--- src/rtl/n4_b10_down_timer_if.sv ---
// Control/data bundle for n4_b10_down_timer.
// master: the parent block that presets and enables the timer.
// slave: the timer itself.
interface n4_b10_down_timer_if;
  logic       load;
  logic [3:0] d33_d30;
  logic [3:0] d23_d20;
  logic [3:0] d13_d10;
  logic [3:0] d03_d00;
  logic       ei;
  logic [3:0] q33_q30;
  logic [3:0] q23_q20;
  logic [3:0] q13_q10;
  logic [3:0] q03_q00;
  logic       eu;
  logic       busy;
  logic       done;

  modport master (
    output load, d33_d30, d23_d20, d13_d10, d03_d00, ei,
    input  q33_q30, q23_q20, q13_q10, q03_q00, eu, busy, done
  );

  modport slave (
    input  load, d33_d30, d23_d20, d13_d10, d03_d00, ei,
    output q33_q30, q23_q20, q13_q10, q03_q00, eu, busy, done
  );
endinterface

--- src/rtl/n4_b10_down_timer.sv ---
// 4-digit BCD presettable down timer (0000-9999) with IDLE/RUN/DONE control.
// Optional feature macro: N4_B10_DOWN_TIMER_AUTORELOAD_EN keeps a copy of the
// last preset and restarts from it after each expiry.
module n4_b10_down_timer (
  input  logic                  clock,
  input  logic                  reset_,
  n4_b10_down_timer_if.slave    bus
);

  typedef enum logic [1:0] {StIdle = 2'd0, StRun = 2'd1, StDone = 2'd2} state_e;

  state_e      state_q;
  logic [15:0] count_q;
  logic [15:0] preset_san;
  logic [15:0] count_dec;

`ifdef N4_B10_DOWN_TIMER_AUTORELOAD_EN
  logic [15:0] preset_q;
`endif

  // Clamp a non-decimal digit to 9.
  function automatic logic [3:0] sat_digit(input logic [3:0] d);
    return (d > 4'd9) ? 4'd9 : d;
  endfunction

  // Sanitise each preset digit independently.
  always_comb begin
    preset_san = {sat_digit(bus.d33_d30), sat_digit(bus.d23_d20),
                  sat_digit(bus.d13_d10), sat_digit(bus.d03_d00)};
  end

  // BCD decrement with borrow rippling from units towards thousands.
  always_comb begin
    logic       borrow;
    logic [3:0] digit;
    count_dec = count_q;
    borrow    = 1'b1;
    digit     = 4'd0;
    for (int i = 0; i < 4; i++) begin
      digit = count_q[4*i +: 4];
      if (borrow) begin
        if (digit == 4'd0) begin
          count_dec[4*i +: 4] = 4'd9;
        end else begin
          count_dec[4*i +: 4] = digit - 4'd1;
          borrow              = 1'b0;
        end
      end
    end
  end

  // Control FSM and count register; load overrides every state.
  always_ff @(posedge clock or negedge reset_) begin
    if (!reset_) begin
      state_q  <= StIdle;
      count_q  <= '0;
`ifdef N4_B10_DOWN_TIMER_AUTORELOAD_EN
      preset_q <= '0;
`endif
    end else if (bus.load) begin
      count_q  <= preset_san;
      state_q  <= (preset_san != 16'h0000) ? StRun : StDone;
`ifdef N4_B10_DOWN_TIMER_AUTORELOAD_EN
      preset_q <= preset_san;
`endif
    end else begin
      unique case (state_q)
        StIdle: ;
        StRun: begin
          if (bus.ei) begin
            // Terminal step: land on 0000 and report expiry next cycle.
            if (count_q == 16'h0001) begin
              count_q <= '0;
              state_q <= StDone;
            end else begin
              count_q <= count_dec;
            end
          end
        end
        StDone: begin
`ifdef N4_B10_DOWN_TIMER_AUTORELOAD_EN
          // A zero copy must not loop through DONE forever.
          if (preset_q != 16'h0000) begin
            count_q <= preset_q;
            state_q <= StRun;
          end else begin
            state_q <= StIdle;
          end
`else
          state_q <= StIdle;
`endif
        end
        default: state_q <= StIdle;
      endcase
    end
  end

  // Output decode; eu is combinational so chained timers see it in the same cycle.
  always_comb begin
    bus.q33_q30 = count_q[15:12];
    bus.q23_q20 = count_q[11:8];
    bus.q13_q10 = count_q[7:4];
    bus.q03_q00 = count_q[3:0];
    bus.busy    = (state_q == StRun);
    bus.done    = (state_q == StDone);
    bus.eu      = (state_q == StRun) && bus.ei && (count_q == 16'h0001);
  end

endmodule

--- src/flat_wrapper.sv ---
// flat-port wrapper written by rule: the top's interface ports become plain ports
module n4_b10_down_timer_flat 
  (clock, reset_, bus_load, bus_d33_d30, bus_d23_d20, bus_d13_d10, bus_d03_d00, bus_ei, bus_q33_q30, bus_q23_q20, bus_q13_q10, bus_q03_q00, bus_eu, bus_busy, bus_done);
  n4_b10_down_timer_if bus_i ();
  input  logic clock;
  input  logic reset_;
  input wire logic [$bits(bus_i.load)-1:0] bus_load;
  input wire logic [$bits(bus_i.d33_d30)-1:0] bus_d33_d30;
  input wire logic [$bits(bus_i.d23_d20)-1:0] bus_d23_d20;
  input wire logic [$bits(bus_i.d13_d10)-1:0] bus_d13_d10;
  input wire logic [$bits(bus_i.d03_d00)-1:0] bus_d03_d00;
  input wire logic [$bits(bus_i.ei)-1:0] bus_ei;
  output wire logic [$bits(bus_i.q33_q30)-1:0] bus_q33_q30;
  output wire logic [$bits(bus_i.q23_q20)-1:0] bus_q23_q20;
  output wire logic [$bits(bus_i.q13_q10)-1:0] bus_q13_q10;
  output wire logic [$bits(bus_i.q03_q00)-1:0] bus_q03_q00;
  output wire logic [$bits(bus_i.eu)-1:0] bus_eu;
  output wire logic [$bits(bus_i.busy)-1:0] bus_busy;
  output wire logic [$bits(bus_i.done)-1:0] bus_done;
  assign bus_i.load = bus_load;
  assign bus_i.d33_d30 = bus_d33_d30;
  assign bus_i.d23_d20 = bus_d23_d20;
  assign bus_i.d13_d10 = bus_d13_d10;
  assign bus_i.d03_d00 = bus_d03_d00;
  assign bus_i.ei = bus_ei;
  assign bus_q33_q30 = bus_i.q33_q30;
  assign bus_q23_q20 = bus_i.q23_q20;
  assign bus_q13_q10 = bus_i.q13_q10;
  assign bus_q03_q00 = bus_i.q03_q00;
  assign bus_eu = bus_i.eu;
  assign bus_busy = bus_i.busy;
  assign bus_done = bus_i.done;
  n4_b10_down_timer u_core (.clock(clock), .reset_(reset_), .bus(bus_i));
endmodule
--- config.mk ---
export PLATFORM = asap7
export DESIGN_NAME = n4_b10_down_timer_flat
export DESIGN_NICKNAME = d
export VERILOG_FILES = /design/src/rtl/n4_b10_down_timer_if.sv /design/src/rtl/n4_b10_down_timer.sv /design/src/flat_wrapper.sv
export SDC_FILE = /design/constraint.sdc
export NUM_CORES = 1
export LEC_CHECK = 0
export BUFFER_PORTS_ARGS = -buffer_cell BUFx2_ASAP7_75t_R
export CORE_ASPECT_RATIO = 1.4
export CORE_MARGIN = 2
export CORE_UTILIZATION = 40
export CORNER = BC
export CTS_BUF_LIST = BUFx2_ASAP7_75t_R BUFx4_ASAP7_75t_R BUFx8_ASAP7_75t_R
export DETAILED_ROUTE_END_ITERATION = 8
export PLACE_DENSITY_LB_ADDON = 0.25
export SYNTH_ARGS = -nofsm -noshare
export SYNTH_HDL_FRONTEND = slang
export SYNTH_SLANG_ARGS = --single-unit
--- constraint.sdc ---
# times in ps, capacitances in fF
create_clock -name clock -period 190 [get_ports clock]
set_clock_uncertainty 20 [all_clocks]
set_input_delay 9.5 -clock clock [delete_from_list [all_inputs] [get_ports clock]]
set_output_delay 9.5 -clock clock [all_outputs]
set_load 2 [all_outputs]
==> metrics.yaml, run 1 <==
routing:
  remaining_drc_errors: 0
  vias: 2216
  avgViaCountPerCell: 6.07
  drt-pass1-iter-count: 2
  wire_per_inst_um: 1.72
  drt_iter0_drc: 30
  detail-route-antenna-nets: 0
  drt_wl_total_um: 629
power_and_ir_drop:
  max-vdd-ir-drop_uv: 3430
  power.density_nw_per_um2: 16700
  pwr-share-seq: 0.289
  swShare: 0.366
  intPower_uw: 348
  p_leak_nw: 18.6
  p_sw_uw: 201
  power_uw: 549
  clkPwrFrac: 0.165
  combPwrFrac: 0.546
clock_network:
  ctsLongestPathBuffers: 2
  tritoncts: "done"
  cts-root-buf: "BUFx2"
  numCtsBuffers: 3
  htreeDepth: 1
  clk_latency_ps: 34
  cts.clk_slew.worst_paths_ps: 25
  cts.sinks: 18
yosys:
  yosys.cell_types.count: 34
  avgSynthCellArea_um2: 0.121
  yosys.area.top_type: "DFFASRHQNx1"
  async_reset_ff_frac: 1.00
  yosysMostFrequentCell: "INVx1"
  yosysTopAreaCellShare: 0.321
  synth.area.top_cells: "DFFASRHQNx1, INVx1, OA21x2, AO21x1, OR3x1"
  seq_area_frac_synth: 0.321
  synth_warnings: 1
  synth_common_cells: "INVx1, DFFASRHQNx1, AO21x1, OA21x2, OR3x1"
  syn-instance-count: 176
  syn_area_um2: 21.2
  ys_ff_latch: 18
  yosys_most_used_dff: "DFFASRHQNx1"
finish:
  final_area_um2: 32.9
  num_antenna_cells: 0
  drive_gt1_frac: 0.538
  fillers: 301
  area_growth_pct: 54.9
  fin_util: 0.644
  instances_no_fill: 365
  nNetsFinal: 324
timing:
  rsz0062_at_grt: "yes"
  fin_setup_tns_ps: -61.7
  tightest_slew_ps: 62.0
  slew_headroom: 0.806
  fin_ws_ps: -11.5
  max_freq_ghz: 4.96
  min_period_ps: 201
  holdWs_ps: 1.46
  drv_slew: 0
  period_share: 1.06
  setup_violations: 10
  hold_viol: 0
global_route:
  grt_pass1_wl_um: 1030
  track_usage: 0.0617
  grt.overflow.total: 0
  grt_pass1_vias: 2198
  grt_max_degree: 20
floorplan:
  coreArea_um2: 51.1
  pin_count: 39
  die_area_um2: 128
  start_util: 0.416
  die_h_um: 12.6
  fp.dieW_um: 10.2
  num_rows: 31
worst_hold_path:
  min_path_type: "primary input to register"
run_status:
  status: "complete, but fails checks"
  violations: "setup timing"
worst_setup_path:
  arrival_ps: 205
  path_max_fanout: 5
  critPathLaunchType: "register"
  crit_path_end_kind: "register"
  crit_type: "register to register"
  critPathRequiredTime_ps: 193
placement:
  dp_hpwl_um: 471
  portBuffers: 38
  place_congestion: 0.521
  place_area_um2: 28.4
  dp.cells: 313
  dp_slack_ps: -6.66
run:
  cap_violations: 0
## layout by cell type (no fill, tap or decap), types with 2 or more instances in the layout
master / n
OR3x1: 12
AOI21x1: 8
AND3x1: 5
OA21x2: 12
AND3x2: 2
AND2x2: 5
AND4x1: 6
OAI22x1: 3
BUFx2: 76
AO32x1: 5
OA211x2: 7
OR2x2: 4
BUFx6f: 6
BUFx3: 36
OR4x1: 4
AO21x2: 2
AND2x4: 2
NAND2x1: 8
AO21x1: 12
TIEHIx1: 18
OAI21x1: 3
DFFASRHQNx1: 18
AO221x1: 2
AND3x4: 2
AO22x1: 2
AND4x2: 4
INVx1: 31
## path summary, 6_finish.rpt
| kind | from | end | slack [ps] | cells past startpoint |
|---|---|---|---|---|
| worst min-delay path | bus_d23_d20[3] | u_core.count_q[11] | 1 | 4 |
| worst max-delay path | u_core.count_q[11] | u_core.count_q[10] | -11 | 6 |
| worst min register to register | u_core.count_q[6] | u_core.count_q[6] | 34 | 2 |
| worst max register to register | u_core.count_q[11] | u_core.count_q[10] | -11 | 6 |
| min in group asynchronous | reset_ | u_core.count_q[0] | 4 | 5 |
| max in group asynchronous | reset_ | u_core.count_q[7] | 128 | 5 |
## cells by family after synthesis
kind of cell | after synthesis | share of synthesized area
buffers and inverters | 41 | 0.107
and+or+nand+nor | 58 | 0.266
xor gates and xnor gates | 1 | 0.00755
AOI/OAI and AO/OA | 57 | 0.296
other | 1 | 0.00206
DFF | 18 | 0.321
## layout make-up
class                           count  area, um2  area share
Inverter                           32       1.41      0.0430
Tie cell                           18      0.787      0.0239
Timing Repair Buffer              115       9.35       0.284
Clock buffer                        4      0.394      0.0120
Tap cell                           62       1.81      0.0549
Multi-Input combinational cell    116       12.3       0.375
Sequential cell                    18       6.82       0.207
## power by group through the flow
stage | clock, mW | combinational, mW | sequential [mW]
3_3_place_gp | 0 | 0.262 | 0.162
4_1_cts | 0.0909 | 0.298 | 0.159
5_1_grt | 0.0955 | 0.313 | 0.160
6_report | 0.0906 | 0.300 | 0.159
3_5_place_dp | 0 | 0.263 | 0.163
2_1_floorplan | 0 | 0.160 | 0.175
## critical path, stage by stage (launching register included)
cell and delay (ps):
DFFASRHQNx1 46, AND4x2 32, BUFx6f 15, AND4x1 27
OAI22x1 20, BUFx3 20, OAI22x1 10
## state kept, by name, summed over array words and instances (netlist names)
name	flops
u_core.count_q	16
u_core.state_q	2
## timing repair
| action | in CTS | in global routing |
|---|---|---|
| endpoints found under the setup margin | 13 | 14 |
| hold endpoints to repair | 36 | 0 |
| cloned | 0 | 0 |
| hold buffers | 36 | 0 |
| gates resized for setup | 10 | 3 |
| setup buffers | 12 | 1 |
| pin swaps | 12 | 11 |
## layer usage
layer,global-route usage,up-vias,routed length [um]
M3,0.141,136,343
M7,0,-,0
M4,0.0171,32,55
M2,0.118,1190,199
M6,0,0,0
M5,0.0198,0,30
M1,-,858,-
(Power assumes the default switching activity.)
==> run 2: changes to the inputs <==
--- a/config.mk
+++ b/config.mk
@@ -12,7 +12,7 @@
 export CORNER = BC
 export CTS_BUF_LIST = BUFx2_ASAP7_75t_R BUFx4_ASAP7_75t_R BUFx8_ASAP7_75t_R
 export DETAILED_ROUTE_END_ITERATION = 8
-export PLACE_DENSITY_LB_ADDON = 0.25
+export PLACE_DENSITY_LB_ADDON = 0.15
 export SYNTH_ARGS = -nofsm -noshare
 export SYNTH_HDL_FRONTEND = slang
 export SYNTH_SLANG_ARGS = --single-unit
--- a/constraint.sdc
+++ b/constraint.sdc
@@ -3,4 +3,4 @@
 set_clock_uncertainty 20 [all_clocks]
 set_input_delay 9.5 -clock clock [delete_from_list [all_inputs] [get_ports clock]]
 set_output_delay 9.5 -clock clock [all_outputs]
-set_load 2 [all_outputs]
+set_load 5 [all_outputs]
==> run 2 against run 1 <==
Design area is 1.2% higher; clock power is 3.0% higher; the run still ends with setup timing unresolved; worst setup slack better by 1.2 ps; worst hold slack worse by 1.4 ps; sequential share of layout area is 0.24 points lower; combinational power is 8.7% higher; critical path depth stayed put; sequential cell count stayed put; highest routed layer unchanged; register-to-register slack hardly changed.
==> metrics.yaml, run 2 (synthesis gave the netlist of run 1 again) <==
routing:
  routed-wl-m4_um: 52
  detail-route-antenna-nets: 0
  drt_wl_total_um: 607
  wirelength_m2_um: 201
  drt-pass1-iter-count: 4
  avgViaCountPerCell: 5.96
  vias: 2182
  wire_per_inst_um: 1.66
  drt_iter0_drc: 31
  remaining_drc_errors: 0
  wl_m3_um: 331
finish:
  instances_no_fill: 366
  final_area_um2: 33.3
  final_cell_mix: "BUFx2, BUFx3, INVx1, DFFASRHQNx1, TIEHIx1"
  layout_commonest_cell: "BUFx2"
  largest_register_ffs: 16
  num_antenna_cells: 0
  top_register: "u_core.count_q"
  area_growth_pct: 56.7
  nNetsFinal: 325
  top_regs: "u_core.count_q (16), u_core.state_q (2)"
  drive_gt1_frac: 0.549
timing:
  rsz0062_at_grt: "yes"
  fin_ws_ps: -10.3
  drv_slew: 0
  period_share: 1.05
  slew_headroom: 0.815
  min_period_ps: 200
  setup_violations: 12
  tightest_slew_ps: 59.3
  hold_viol: 0
  max_freq_ghz: 4.99
power_and_ir_drop:
  max-vdd-ir-drop_uv: 3340
  p_leak_nw: 18.8
  power.density_nw_per_um2: 17400
  power_uw: 580
run_status:
  violations: "setup timing"
  status: "complete, but fails checks"
floorplan:
  fp.dieW_um: 10.2
  start_util: 0.416
  pin_count: 39
  die_h_um: 12.6
  coreArea_um2: 51.1
  num_rows: 31
  die_area_um2: 128
placement:
  dp.cells: 315
  place_congestion: 0.538
  portBuffers: 38
  place_area_um2: 28.6
  dp_hpwl_um: 460
  dp_slack_ps: -9.53
worst_hold_path:
  min_path_type: "primary input to register"
worst_setup_path:
  critPathLaunchType: "register"
  cp_cell_sequence: "AND4x2, BUFx3, AND4x1, OAI22x1, BUFx3, OAI21x1"
  slowest_stage: "DFFASRHQNx1"
  slowest_delay_ps: 48
  path_max_fanout: 4
  crit_type: "register to register"
  arrival_ps: 203
  critPathRequiredTime_ps: 192
  crit_top_cell: "BUFx3"
  crit_path_end_kind: "register"
clock_network:
  ctsLongestPathBuffers: 2
  cts.sinks: 18
  cts-root-buf: "BUFx2"
  numCtsBuffers: 3
  tritoncts: "done"
  cts.clk_slew.worst_paths_ps: 26
  htreeDepth: 1
  clk_latency_ps: 34
global_route:
  grt_max_degree: 23
  grt_pass1_vias: 2127
  grt_pass1_wl_um: 974
  track_usage: 0.0579
  grt.overflow.total: 0
run:
  cap_violations: 0
-- run 2: cell types whose count changed in the layout (fill, tap and decap cells not counted), sizes merged --
| cell | delta |
|---|---|
| BUF | +1 |
-- run 2: worst max-delay path, delay by kind of cell, from the launching register on --
kind / cells / cell delay (ps)
simple gates: 2 / 59
flops: 1 / 48
buf+inv: 2 / 35
compound gates: 2 / 26
-- run 2: area by class of cell --
type,instances,area (um2)
multi-input combinational,116,12.6
sequential,18,6.82
tie,18,0.787
tap,62,1.81
inverter,32,1.44
fill,294,17.8
timing repair buffer,116,9.48
clock buffer,4,0.394
-- run 2: final timing paths --
check | endpoint | from | slack, ps | cells past startpoint
setup / recovery | u_core.count_q[9] | u_core.count_q[2] | -10 | 6
hold / removal | u_core.count_q[14] | bus_d33_d30[3] | 0.09 | 5
setup reg to reg | u_core.count_q[9] | u_core.count_q[2] | -10 | 6
hold reg to reg | u_core.count_q[14] | u_core.count_q[14] | 35 | 2
max in group asynchronous | u_core.count_q[2] | reset_ | 130 | 5
min in group asynchronous | u_core.count_q[9] | reset_ | 4 | 5
-- run 2: timing repair --
item,4_1_cts,5_1_grt
hold buffers,37,0
pin swaps,16,11
setup endpoints to repair,14,16
resized for setup,13,5
setup buffers,9,2
hold endpoints to repair,36,0
-- run 2: where the power goes --
part | internal, mW | leakage (nW) | switching, mW | total [mW]
registers | 0.145 | 2.10 | 0.0150 | 0.160
logic | 0.161 | 16.4 | 0.165 | 0.326
clock network | 0.0451 | 0.283 | 0.0483 | 0.0933
total | 0.352 | 18.8 | 0.228 | 0.580
-- run 2: layer usage --
layer  vias up  part of all wire  GRT usage
M1         860                 -          -
M2        1189              0.33      0.110
M3         110              0.55      0.132
M4          23             0.086     0.0168
M5           0             0.035     0.0185
M6           0                 0          0
M7           -                 0          0
-- run 2: through the flow --
step / TNS [ps] / util / hold slack, ps
6_report: -68.6 / 0.652 / 0.0862
5_1_grt: -119 / 0.652 / 0.165
2_1_floorplan: -86.1 / - / -27.4
3_5_place_dp: -53.6 / 0.560 / -1.83
4_1_cts: -75.9 / 0.646 / 0.184
3_3_place_gp: -43.7 / 0.560 / -1.58
